==> config.mk <==
export PLATFORM = ihp-sg13g2
export DESIGN_NAME = register_file_mp
export DESIGN_NICKNAME = d
export VERILOG_FILES = /design/src/rtl/regfile_pkg.sv /design/src/rtl/regfile_clear_fsm.sv /design/src/rtl/register_file_mp.sv
export SDC_FILE = /design/constraint.sdc
export NUM_CORES = 1
export LEC_CHECK = 0
export BUFFER_PORTS_ARGS = -buffer_cell sg13g2_buf_1
export CAP_MARGIN = 15
export CORE_ASPECT_RATIO = 1.2
export CORE_MARGIN = 22
export CORE_UTILIZATION = 64
export CTS_BUF_LIST = sg13g2_buf_4
export CTS_CLUSTER_SIZE = 4
export DETAILED_ROUTE_END_ITERATION = 7
export PLACE_DENSITY_LB_ADDON = 0.08
export REMOVE_ABC_BUFFERS = 1
export SYNTH_ARGS = -nofsm -noshare
export SYNTH_HDL_FRONTEND = slang
export SYNTH_SLANG_ARGS = --single-unit
==> constraint.sdc <==
create_clock -name clock -period 1.6 [get_ports clock]
set_input_delay 0.16 -clock clock [delete_from_list [all_inputs] [get_ports clock]]
set_output_delay 0.16 -clock clock [all_outputs]
set_load 0.005 [all_outputs]
==> src/rtl/regfile_pkg.sv <==
// Shared types and helpers for the multi-port register file.
package regfile_pkg;

  // Clear-sequence controller states.
  typedef enum logic {
    RF_CLEAR = 1'b0,
    RF_RUN   = 1'b1
  } rf_state_t;

  localparam int unsigned RF_NLOC_DEF  = 32;
  localparam int unsigned RF_DBITS_DEF = 32;

  // Address width for a register file of nloc entries (at least 1 bit).
  function automatic int unsigned rf_aw(input int unsigned nloc);
    return (nloc > 1) ? $clog2(nloc) : 1;
  endfunction

endpackage

==> src/rtl/regfile_clear_fsm.sv <==
// Post-reset clear sequencer: walks every location to zero, one per cycle,
// and holds busy until the last location has been written.
module regfile_clear_fsm
  import regfile_pkg::*;
#(
  parameter int unsigned Nloc = RF_NLOC_DEF,
  parameter int unsigned AW   = rf_aw(Nloc)
) (
  input  logic          clock,
  input  logic          reset,
  output logic          busy,
  output logic          clr_we,
  output logic [AW-1:0] clr_addr
);

  localparam logic [AW-1:0] LAST = AW'(Nloc - 1);

  rf_state_t     state_q, state_d;
  logic [AW-1:0] cnt_q, cnt_d;

  // State and counter registers; reset restarts the clear from location 0.
  always_ff @(posedge clock) begin
    if (reset) begin
      state_q <= RF_CLEAR;
      cnt_q   <= '0;
    end else begin
      state_q <= state_d;
      cnt_q   <= cnt_d;
    end
  end

  // Next-state logic; the counter never wraps because the last location
  // hands over to RF_RUN.
  always_comb begin
    state_d  = state_q;
    cnt_d    = cnt_q;
    busy     = 1'b0;
    clr_we   = 1'b0;
    clr_addr = cnt_q;
    case (state_q)
      RF_CLEAR: begin
        busy   = 1'b1;
        clr_we = 1'b1;
        cnt_d  = cnt_q + 1'b1;
        if (cnt_q == LAST) begin
          state_d = RF_RUN;
          cnt_d   = '0;
        end
      end
      default: ;
    endcase
  end

endmodule

==> src/rtl/register_file_mp.sv <==
// Multi-read-port register file with same-cycle write bypass, optional
// hardwired-zero register 0, and a sequential clear after reset.
// Optional scoreboard (pending-producer bits per register) enabled by
// defining REGFILE_SCOREBOARD_EN.
module register_file_mp
  import regfile_pkg::*;
#(
  parameter int unsigned Nloc     = RF_NLOC_DEF,
  parameter int unsigned Dbits    = RF_DBITS_DEF,
  parameter int unsigned NREAD    = 2,
  parameter int unsigned ZERO_REG = 1,
  parameter int unsigned AW       = rf_aw(Nloc)
) (
  input  logic                  clock,
  input  logic                  reset,
  input  logic                  wr,
  input  logic [AW-1:0]         WriteAddr,
  input  logic [Dbits-1:0]      WriteData,
  input  logic [NREAD*AW-1:0]   ReadAddr,
  output logic [NREAD*Dbits-1:0] ReadData,
  output logic                  busy
`ifdef REGFILE_SCOREBOARD_EN
  ,
  input  logic                  reserve,
  input  logic [AW-1:0]         ReserveAddr,
  output logic [NREAD-1:0]      ReadPending
`endif
);

  localparam logic ZR = (ZERO_REG != 0);

  logic             clr_we;
  logic [AW-1:0]    clr_addr;
  logic             wr_acc;
  logic             st_we;
  logic [AW-1:0]    st_addr;
  logic [Dbits-1:0] st_data;
  logic [Dbits-1:0] rf_q [Nloc];

  regfile_clear_fsm #(
    .Nloc (Nloc),
    .AW   (AW)
  ) u_clr (
    .clock    (clock),
    .reset    (reset),
    .busy     (busy),
    .clr_we   (clr_we),
    .clr_addr (clr_addr)
  );

  // A write lands only in RF_RUN, and never into a hardwired-zero register 0.
  assign wr_acc = wr && !busy && !reset && !(ZR && (WriteAddr == '0));

  // Single storage write port: clear sequence has priority over user writes.
  always_comb begin
    st_we   = 1'b0;
    st_addr = WriteAddr;
    st_data = WriteData;
    if (clr_we) begin
      st_we   = 1'b1;
      st_addr = clr_addr;
      st_data = '0;
    end else if (wr_acc) begin
      st_we = 1'b1;
    end
  end

  // Storage array; no reset, contents are zeroed by the clear walk.
  always_ff @(posedge clock) begin
    if (st_we) rf_q[st_addr] <= st_data;
  end

`ifdef REGFILE_SCOREBOARD_EN
  logic [Nloc-1:0] pend_q, pend_d;
  logic            rsv_acc;

  assign rsv_acc = reserve && !busy && !reset && !(ZR && (ReserveAddr == '0));

  // Pending update: a completed write clears, a new reservation sets; set wins
  // because the reservation names a newer producer.
  always_comb begin
    pend_d = pend_q;
    if (wr_acc)  pend_d[WriteAddr]   = 1'b0;
    if (rsv_acc) pend_d[ReserveAddr] = 1'b1;
  end

  // Pending vector is empty throughout reset and the clear walk.
  always_ff @(posedge clock) begin
    if (reset || busy) pend_q <= '0;
    else               pend_q <= pend_d;
  end
`endif

  for (genvar gi = 0; gi < int'(NREAD); gi++) begin : g_rd
    logic [AW-1:0]    ra;
    logic [Dbits-1:0] rd;

    assign ra = ReadAddr[gi*AW +: AW];

    // Read mux: zero register, then same-cycle bypass, then storage.
    always_comb begin
      rd = rf_q[ra];
      if (busy)                          rd = '0;
      else if (ZR && (ra == '0))         rd = '0;
      else if (wr && (WriteAddr == ra))  rd = WriteData;
    end

    assign ReadData[gi*Dbits +: Dbits] = rd;

`ifdef REGFILE_SCOREBOARD_EN
    // Pending is hidden once the producer's write is on the bus this cycle.
    assign ReadPending[gi] = !busy && !(ZR && (ra == '0)) && pend_q[ra] &&
                             !(wr && (WriteAddr == ra));
`endif
  end

endmodule

==> impl_results.md, run 1 <==
- Hold Crit Class: in2reg
- Synth Warn #: 1
- FF/Latch Area: between 50000 and 60000 um2
- Worst path slowest cell: nor4_1
- Initial antenna violation count: 0
- Startpoint types: input port
- # DRC: 0
- Worst slew pin tran: approximately 0.32 ns
- Simple-gate share of the synthesized area: roughly 10%
- Boundary Pins: ~120
- DRT Metal2 WL: around 130000 um
- Grt total ovfl: 0
- Outcome: finished with violations
- Chip width: 420 um
- Die area: 208000 um2
- Fillers: between 6000 and 7000
- Static leakage: 3270 nW
- WS Path Type: in2out
- Crit path arrival time: approximately 1.9 ns
- Core ar.: around 170000 um2
- CTS tree: built
- Setup-failing EPs final: 309
- Cells after synthesis: between 5000 and 6000
- Failing checks: max-fanout violations, negative setup slack
- Area Growth Syn to Fin: 23.7%
- Mux cell area share after synthesis: between 20% and 30%
- MaxCap Viol Count: 0
- Largest net degree at the start of global routing: 17
- Synth cell types: 35
- Syn Std Cell Area: around 110000 um2
- XOR/XNOR Fraction of Synth Area: less than 1%
- Final Util: 79.4%
- Seq/Total Area, Yosys: 46.5%
- Starting DRT DRC Count: 3929
- Vias in the first global route: around 46000
- TritonRoute pass-1 iters: 5
- CTS Root Buffer Type: buf_4
- Clock Latency Late Sink: between 0.6 and 0.7 ns
- Post-synth top area cell: dfrbpq_1
- # nets final: between 7000 and 8000
- Crit path required time: about 1.4 ns
- ANT nets after route: 0
- Critical path's largest stage delay: around 0.22 ns
- Yosys reg bits: ~1000
- Multi-input gate area: ~48000 um2
- DP Cell Count: roughly 6800
- Starting Density: roughly 64%
- Skew final: approximately 0.041 ns
- Drt via density: about 6.6
- RePlAce Congestion: between 0.5 and 0.6
- Top layer in use: Metal5
- Clock transition at the registers of the reported paths: approximately 0.040 ns
- Number of tapcells: 0
- Finished Layout Cells: between 7000 and 8000
- RSZ-0062 raised after global routing: yes
- CTS buffer count: 339
- Final Hold Slack: 0.121 ns
- Clk sink count: between 1000 and 1500
- Global-route wire length before repair: roughly 380000 um
- Clock Path Buffers: 4
- Placed instance area: roughly 120000 um2
- H-Tree Level Count: 6
- Drt total wl: ~270000 um
- PortBufs: 114
- Worst path buffer plus inverter count: 8
- Max Clk Rate: ~0.49 GHz
- Power per cell area: ~400 nW/um2
- Row cnt: roughly 120
- Synth area leaders: dfrbpq_1, mux4_1, mux2_1
- Area share of the largest cell type after synthesis: between 40% and 50%
- Endpoints failing hold: 0
- Die Span Y: slightly below 500 um
- Synthesized area per cell: roughly 21 um2
- Complex-gate fraction of the synthesized area: 10.4%
- Wire length on Metal4: 17900 um
- Max-fanout violation count: 2
- Worst path top cell family by delay: buffers and inverters
- Detail Route Metal3 WL: 119000 um
- Crit path cell chain: buf_1, buf_8, buf_2, buf_1, or2_1, buf_4, buf_2, nor2_1, nor4_1, buf_1, nor3_1, nor3_2, buf_2
- Crit. End Element: output pin
- Final worst path period share: 127%
- GRT Util Overall: between 15 and 20%
- Detail-routed net length per standard cell: approximately 37 um
- HPWL Detailed: 202000 um
- Fin worst setup slack: -0.437 ns
- Worst VDD drop: 15.2 mV
- Slew Viols, Final: 0
- Design area: 134000 um2
- Main combinational cell family by area after synthesis: multiplexers
- Power Total: ~55 mW
- Critical path peak fanout: 8
- Relative slew slack: between 80 and 90%
- Post-layout minimum cycle time: 2.04 ns
- Via count: 48170
- Layout cell share with drive strength beyond 1: a little over a fifth
==> timing repair <==
item	CTS	global route
cloned	0	0
setup endpoints to repair	104	909
pin swaps	90	122
hold buffers	29	3
gates resized for setup	188	540
setup buffers	26	125
endpoints found under the hold margin	345	18
==> Yosys cell counts (all sizes together) <==
| master | count |
|---|---|
| a22oi | 34 |
| a21oi | 92 |
| nor3 | 64 |
| mux2 | 531 |
| or2 | 6 |
| xor2 | 3 |
| a221oi | 72 |
| dfrbpq | 1030 |
| inv | 12 |
| nand3b | 6 |
| or3 | 1 |
| nand2 | 871 |
| nor4 | 25 |
| nor2b | 14 |
| buf | 645 |
| nor2 | 140 |
| nand4 | 3 |
| a21o | 2 |
| xnor2 | 11 |
| mux4 | 402 |
| nand3 | 35 |
| o21ai | 978 |
| tiehi | 1 |
| nand2b | 153 |
| and2 | 65 |
==> layout by cell type, fill, tap and decap left out, types with 72 or more instances in the layout <==
cell type and instances:
a221oi_1 72, mux2_1 515, nand2_2 99, mux4_1 402
buf_16 162, dfrbpq_2 94, tiehi 1030, buf_4 506
nand2b_1 143, buf_8 280, o21ai_1 978, nand2_1 772
dfrbpq_1 936, buf_2 272, nor2_1 129, buf_1 487
==> sequential cells by signal, indices dropped and copies added, names as in the netlist <==
name and count:
rf_q 1024, u_clr.clr_addr 5, u_clr.state_q 1
==> area by class of cell <==
cell class              count  area share, %
multi-input cells        3508           35.9
inverters                  12         0.0595
clock inverters             1        0.00540
tie cells                1030           5.57
diodes                      1        0.00405
flip-flops and latches   1030           37.7
clock buffers             345           3.73
repair buffers           1394           17.0
==> tightest hold or removal path: cells and delay by family <==
family,cells,cell delay [ns]
and+or+nand+nor,1,0.22
buffers and inverters,1,0.20
muxes,1,0.14
==> power by group <==
group          switching [mW]  internal [mW]
clock                    7.17           7.88
combinational            2.05           2.52
sequential              0.110           35.1
==> layer usage <==
layer | vias up | global-route usage, %
Metal5 | - | 0.226
Metal2 | 22679 | 36.7
Metal3 | 2264 | 26.2
Metal4 | 125 | 1.21
Metal1 | 23102 | -
==> stage by stage <==
| stage | setup TNS, ns | worst slack (ns) |
|---|---|---|
| after CTS | -18.36 | -0.379 |
| after detailed placement | -25.97 | -0.460 |
| after global routing | -74.22 | -0.589 |
| after floorplan | -1488.82 | -1.76 |
| after global placement | -16.20 | -0.327 |
| final | -21.22 | -0.437 |
==> cells by family after synthesis <==
| logic type | Yosys count |
|---|---|
| AND/OR/NAND/NOR | 1383 |
| AO/OA/AOI/OAI | 1178 |
| flip-flops | 1030 |
| multiplexers | 933 |
| buffers and inverters | 657 |
| XOR/XNOR | 14 |
| other | 1 |
==> worst paths after layout <==
path	startpoint	end	slack (ns)	depth (start not counted)
setup / recovery	ReadAddr[0]	ReadData[16]	-0.44	13
hold reg to reg	rf_q[0][18]	rf_q[0][18]	0.29	1
setup reg to reg	u_clr.state_q	rf_q[28][4]	-0.12	14
hold / removal	WriteData[27]	rf_q[3][27]	0.12	3
Power figures use the tool's default switching activity.
==> run 2, diff against run 1 <==
Settings changed: CORE_UTILIZATION 64 to 55.
==> run 2 against run 1 <==
  * Utilization fell by 13 points
  * Register-to-register slack improved by 0.09 ns
  * Combinational power fell by 1%
  * The run still ends with max-fanout violations, negative setup slack unresolved
  * Highest routed layer unchanged
  * Critical path type is now reg2out
  * Worst hold slack improved by 0.095 ns
  * Via count fell by 2.4%
  * Power fell by 0.23%
  * Non-clock buffer count fell by 15
==> impl_results.md, run 2 (synthesis gave the netlist of run 1 again) <==
- Outcome: finished with violations (unchanged)
- Failing checks: max-fanout violations, negative setup slack (unchanged)
- Initial antenna violation count: 6 (was 0)
- Boundary Pins: 115 (unchanged)
- Wire length on Metal4: 14000 um (was 17900 um)
- PortBufs: 114 (unchanged)
- Skew final: 0.0286 ns (was 0.0409 ns)
- Post-Place Setup Slack: -0.520 ns (was -0.460 ns)
- Chip width: 450 um (was 420 um)
- Final Hold Slack: 0.215 ns (was 0.121 ns)
- Clock Latency Late Sink: 0.68 ns (was 0.66 ns)
- CTS tree: built (unchanged)
- Power Total: 54.7 mW (was 54.8 mW)
- Max reg flops: 1024 (unchanged)
- CTS Root Buffer Type: buf_4 (unchanged)
- Starting Density: 55.4% (was 64.2%)
- CTS buffer count: 339 (unchanged)
- Drt via density: 6.44 (was 6.58)
- Crit. End Element: output pin (unchanged)
- TNS Setup: -19.29 ns (was -21.22 ns)
- MaxCap Viol Count: 0 (unchanged)
- ANT nets after route: 0 (unchanged)
- Startpoint types: flip-flop (was input port)
- Die Span Y: 531 um (was 495 um)
- Clock Path Buffers: 4 (unchanged)
- Global-route wire length before repair: 381000 um (was 375000 um)
- Worst slew pin tran: 0.312 ns (was 0.319 ns)
- Crit path required time: 1.44 ns (about the same)
- Grt total ovfl: 0 (unchanged)
- Critical path's largest stage delay: 0.30 ns (was 0.22 ns)
- Worst VDD drop: 14.3 mV (was 15.2 mV)
- Largest net degree at the start of global routing: 17 (unchanged)
- Worst path slowest cell: a221oi_1 (was nor4_1)
- Starting DRT DRC Count: 3179 (was 3929)
- Clock transition at the registers of the reported paths: 0.05 ns (was 0.04 ns)
- DRT Metal2 WL: 139000 um (was 130000 um)
- WS Path Type: reg2out (was in2out)
- Via count: 47011 (was 48170)
- Layout cell share with drive strength beyond 1: 20.5% (was 21.2%)
- Most used cell, CP: buf_2
- RePlAce Congestion: 0.508 (was 0.526)
- Most frequent cells in the layout: tiehi, o21ai_1, dfrbpq_1, nand2_1, buf_4 (was tiehi, o21ai_1, dfrbpq_1, nand2_1, mux2_1)
- Detail Route Metal3 WL: 114000 um (was 119000 um)
- Max Clk Rate: 0.488 GHz (was 0.491 GHz)
- Static leakage: 4990 nW (was 3270 nW)
- Most common cell after layout, fill and taps aside: tiehi (unchanged)
- HPWL Detailed: 205000 um (was 202000 um)
- Max-fanout violation count: 1 (was 2)
- Post-layout minimum cycle time: 2.05 ns (was 2.04 ns)
- Final worst path period share: 128% (was 127%)
- Number of tapcells: 0 (unchanged)
- Clk sink count: 1030 (unchanged)
- Crit path cell chain: nand2b_1, o21ai_1, a221oi_1, buf_2, a22oi_1, a221oi_1, buf_2, buf_2 (was buf_1, buf_8, buf_2, buf_1, or2_1, buf_4, buf_2, nor2_1, nor4_1, buf_1, nor3_1, nor3_2, buf_2)
- Drt total wl: 266000 um (was 270000 um)
- Fin worst setup slack: -0.448 ns (was -0.437 ns)
- Area Growth Syn to Fin: 20.5% (was 23.7%)
- Critical path peak fanout: 2 (was 8)
- H-Tree Level Count: 6 (unchanged)
- Core ar.: 196000 um2 (was 169000 um2)
- Power per cell area: 418 nW/um2 (was 408 nW/um2)
- Vias in the first global route: 46225 (was 46338)
- RSZ-0062 raised after global routing: yes (unchanged)
- Most flops, register: rf_q (unchanged)
- # DRC: 0 (unchanged)
- Slew Viols, Final: 0 (unchanged)
- Detail-routed net length per standard cell: 36.5 um (was 36.8 um)
- GRT Util Overall: 14.1% (was 15.8%)
- Antenna cells: 0 (was 1)
- Die area: 239000 um2 (was 208000 um2)
- Setup-failing EPs final: 93 (was 309)
- Relative slew slack: 87.6% (was 87.3%)
- Row cnt: 128 (was 119)
- Hold Crit Class: in2reg (unchanged)
- # nets final: 7350 (was 7365)
- TritonRoute pass-1 iters: 5 (unchanged)
- Endpoints failing hold: 0 (unchanged)
- Crit path arrival time: 1.89 ns (was 1.88 ns)
run 2: critical path, delay by kind of cell (launching register included):
family                 cells  cell delay, ns
buffers and inverters      3            0.38
and+or+nand+nor            1            0.07
AOI/OAI and AO/OA          4            0.61
DFF                        1            0.19
run 2: path summary, 6_finish.rpt:
kind | from | depth (start not counted) | to | slack [ns]
setup / recovery | rf_q[14][28] | 8 | ReadData[60] | -0.45
hold / removal | reset | 4 | u_clr.clr_addr[1] | 0.22
setup reg to reg | u_clr.state_q | 11 | rf_q[31][17] | -0.03
hold reg to reg | rf_q[0][8] | 1 | rf_q[0][8] | 0.29
run 2: timing repair:
item,in CTS,in global routing
hold endpoints to repair,585,0
setup buffers,82,60
pin swaps,123,56
endpoints found under the setup margin,324,875
gates resized for setup,216,190
hold buffers,33,0
run 2: through the flow:
step                instance area, um2  instances  utilization, %
floorplan                       106000       5580               -
global placement                122000       6796            62.1
detailed placement              122000       6796            62.1
CTS                             129000       7254            65.8
global route                    131000       7305            66.7
finish                          131000       7305            66.7
run 2: routing by layer:
metal	global-route usage [%]	up-vias	share of wire [%]
Metal1	-	23063	-
Metal2	35.1	22351	52
Metal3	21.7	1560	43
Metal4	0.861	37	5.2
Metal5	0.00284	-	0.085
run 2: report_power, final:
part	internal [mW]	switching (mW)
Sequential	35.1	0.104
Combinational	2.47	2.04
Clock	7.88	7.11
run 2: cell type report:
cell class / instances / area [um2]
Fill cell: 9164 / 65300
Sequential cell: 1030 / 50600
Multi-Input combinational cell: 3508 / 48000
Timing Repair Buffer: 1379 / 19600
Tie cell: 1030 / 7480
Clock buffer: 345 / 5010
Inverter: 12 / 79.8
Clock inverter: 1 / 7.26
==> run 3, diff against run 2 <==
Settings changed: REMOVE_ABC_BUFFERS 1 to unset.
==> run 3 against run 2 <==
  * The flow still finishes with violations (max-fanout violations, negative setup slack)
  * Flip-flop and latch count is the same
  * Power grew 0.34%
  * Sequential power is essentially flat
  * Count of clock-buffer cells in the layout is the same
  * Register-to-register slack is essentially flat
  * Largest cell class unchanged
==> impl_results.md, run 3 (synthesis gave the netlist of run 1 again) <==
- Outcome: finished with violations (unchanged)
- Failing checks: max-fanout violations, negative setup slack (unchanged)
- Detail-routed net length per standard cell: 36.3 um (was 36.5 um)
- Starting Density: 55.4% (unchanged)
- Crit path arrival time: 1.99 ns (was 1.89 ns)
- Antenna cells: 0 (unchanged)
- R2R Path Start: u_clr.state_q (unchanged)
- Fin worst setup slack: -0.551 ns (was -0.448 ns)
- Clock Path Buffers: 4 (unchanged)
- Vias in the first global route: 46326 (was 46225)
- Row cnt: 128 (unchanged)
- Power Total: 54.9 mW (was 54.7 mW)
- WS Path Type: reg2out (unchanged)
- Final Util: 67.8% (was 66.7%)
- Global-route wire length before repair: 378000 um (was 381000 um)
- Die Span Y: 531 um (unchanged)
- CTS buffer count: 339 (unchanged)
- Hold Crit Class: in2reg (unchanged)
- Most frequent cells in the layout: tiehi, o21ai_1, nand2_1, dfrbpq_1, buf_4 (was tiehi, o21ai_1, dfrbpq_1, nand2_1, buf_4)
- Power per cell area: 413 nW/um2 (was 418 nW/um2)
- Slew Viols, Final: 0 (unchanged)
- Die area: 239000 um2 (unchanged)
- Final worst path period share: 134% (was 128%)
- Finished Layout Cells: 7327 (was 7305)
- Starting DRT DRC Count: 2751 (was 3179)
- # nets final: 7372 (was 7350)
- MaxCap Viol Count: 0 (unchanged)
- Worst path top cell family by delay: compound AO/OA/AOI/OAI gates (unchanged)
- Layout cell share with drive strength beyond 1: 23.9% (was 20.5%)
- Clock transition at the registers of the reported paths: 0.04 ns (was 0.05 ns)
- Chip width: 450 um (unchanged)
- Setup-failing EPs final: 76 (was 93)
- Grt total ovfl: 0 (unchanged)
- DP Cell Count: 6822 (was 6796)
- Max Clk Rate: 0.465 GHz (was 0.488 GHz)
- Most flops, register: rf_q (unchanged)
- Fillers: 9025 (was 9164)
- Worst hold start: reset (unchanged)
- Critical path peak fanout: 3 (was 2)
- PortBufs: 114 (unchanged)
- Most common cell after layout, fill and taps aside: tiehi (unchanged)
- # DRC: 0 (unchanged)
- Crit path required time: 1.44 ns (about the same)
- Placed instance area: 123000 um2 (was 122000 um2)
- RSZ-0062 raised after global routing: yes (unchanged)
- Via count: 46439 (was 47011)
- Crit path from: rf_q[6][19] (was rf_q[14][28])
- Clock Latency Late Sink: 0.70 ns (was 0.68 ns)
- Post-Place Setup Slack: -0.524 ns (was -0.520 ns)
- Startpoint types: flip-flop (unchanged)
- GRT Util Overall: 14.0% (was 14.1%)
- TNS Setup: -18.55 ns (was -19.29 ns)
- Number of tapcells: 0 (unchanged)
- Worst path slowest cell: a221oi_1 (unchanged)
- Crit path cell chain: mux4_1, mux2_1, o21ai_1, buf_2, a221oi_1, buf_1 (was nand2b_1, o21ai_1, a221oi_1, buf_2, a22oi_1, a221oi_1, buf_2, buf_2)
- HPWL Detailed: 205000 um (about the same)
- Relative slew slack: 84.6% (was 87.6%)
- Core ar.: 196000 um2 (unchanged)
- ANT nets after route: 0 (unchanged)
- Skew final: 0.0268 ns (was 0.0286 ns)
- Worst path buffer plus inverter count: 2 (was 3)
- RePlAce Congestion: 0.533 (was 0.508)
- CTS tree: built (unchanged)
- TritonRoute pass-1 iters: 5 (unchanged)
- Area Growth Syn to Fin: 22.4% (was 20.5%)
- Clk sink count: 1030 (unchanged)
- Drt via density: 6.34 (was 6.44)
- CTS Root Buffer Type: buf_4 (unchanged)
- Worst VDD drop: 17.6 mV (was 14.3 mV)
- Crit. End Element: output pin (unchanged)
- Max-fanout violation count: 1 (unchanged)
- Worst slew pin tran: 0.385 ns (was 0.312 ns)
- Drt total wl: 266000 um (about the same)
- Endpoints failing hold: 0 (unchanged)
- Max reg flops: 1024 (unchanged)
- Static leakage: 4900 nW (was 4990 nW)
- Design area: 133000 um2 (was 131000 um2)
- Post-layout minimum cycle time: 2.15 ns (was 2.05 ns)
- Initial antenna violation count: 2 (was 6)
- Critical path's largest stage delay: 0.36 ns (was 0.30 ns)
- H-Tree Level Count: 6 (unchanged)
- Largest net degree at the start of global routing: 17 (unchanged)
- Final Hold Slack: 0.208 ns (was 0.215 ns)
- Boundary Pins: 115 (unchanged)
==> run 3: cell count changes in the layout (fill, tap and decap cells not counted), moves of 20 or more <==
cell | before | now
dfrbpq_2 | 102 | 256
mux2_2 | 6 | 30
nand2_1 | 816 | 796
buf_1 | 456 | 477
nand2_2 | 55 | 75
mux2_1 | 525 | 501
dfrbpq_1 | 928 | 774
buf_8 | 234 | 281
buf_2 | 355 | 299
==> run 3: final cells by class <==
type,count,area (um2),area share [%]
clock inverters,1,7.26,0.00546
multi-input cells,3508,48400,36.4
tie cells,1030,7480,5.63
repair buffers,1401,20900,15.8
clock buffers,345,5010,3.77
flip-flops and latches,1030,50900,38.3
inverters,12,96.2,0.0724
==> run 3: power by group <==
group          switching, mW  internal [mW]
clock network           7.12           7.88
logic                   2.08           2.59
registers              0.102           35.1
total                   9.30           45.6
==> run 3: what timing repair did <==
| item | 4_1_cts | 5_1_grt |
|---|---|---|
| pin swaps | 151 | 81 |
| hold buffers | 31 | 2 |
| resized for setup | 400 | 270 |
| hold endpoints to repair | 528 | 14 |
| setup buffers | 85 | 70 |
| setup endpoints to repair | 236 | 732 |
==> run 3: path summary, 6_finish.rpt <==
check	end	slack, ns	depth (start not counted)
worst max-delay path	ReadData[51]	-0.55	6
worst min-delay path	u_clr.state_q	0.21	4
worst max register to register	rf_q[18][15]	-0.04	11
worst min register to register	rf_q[0][30]	0.28	1
==> run 3: layer usage <==
metal | routed length (um) | track usage [%]
Metal4 | 11900 | 0.580
Metal2 | 130000 | 32.4
Metal5 | 743 | 0.0440
Metal3 | 123000 | 23.9
==> run 3: tightest hold or removal path: stages <==
cell           delay (ns)
dlygate4sd3_1        0.41
buf_1                0.10
buf_1                0.14
a21oi_1              0.05
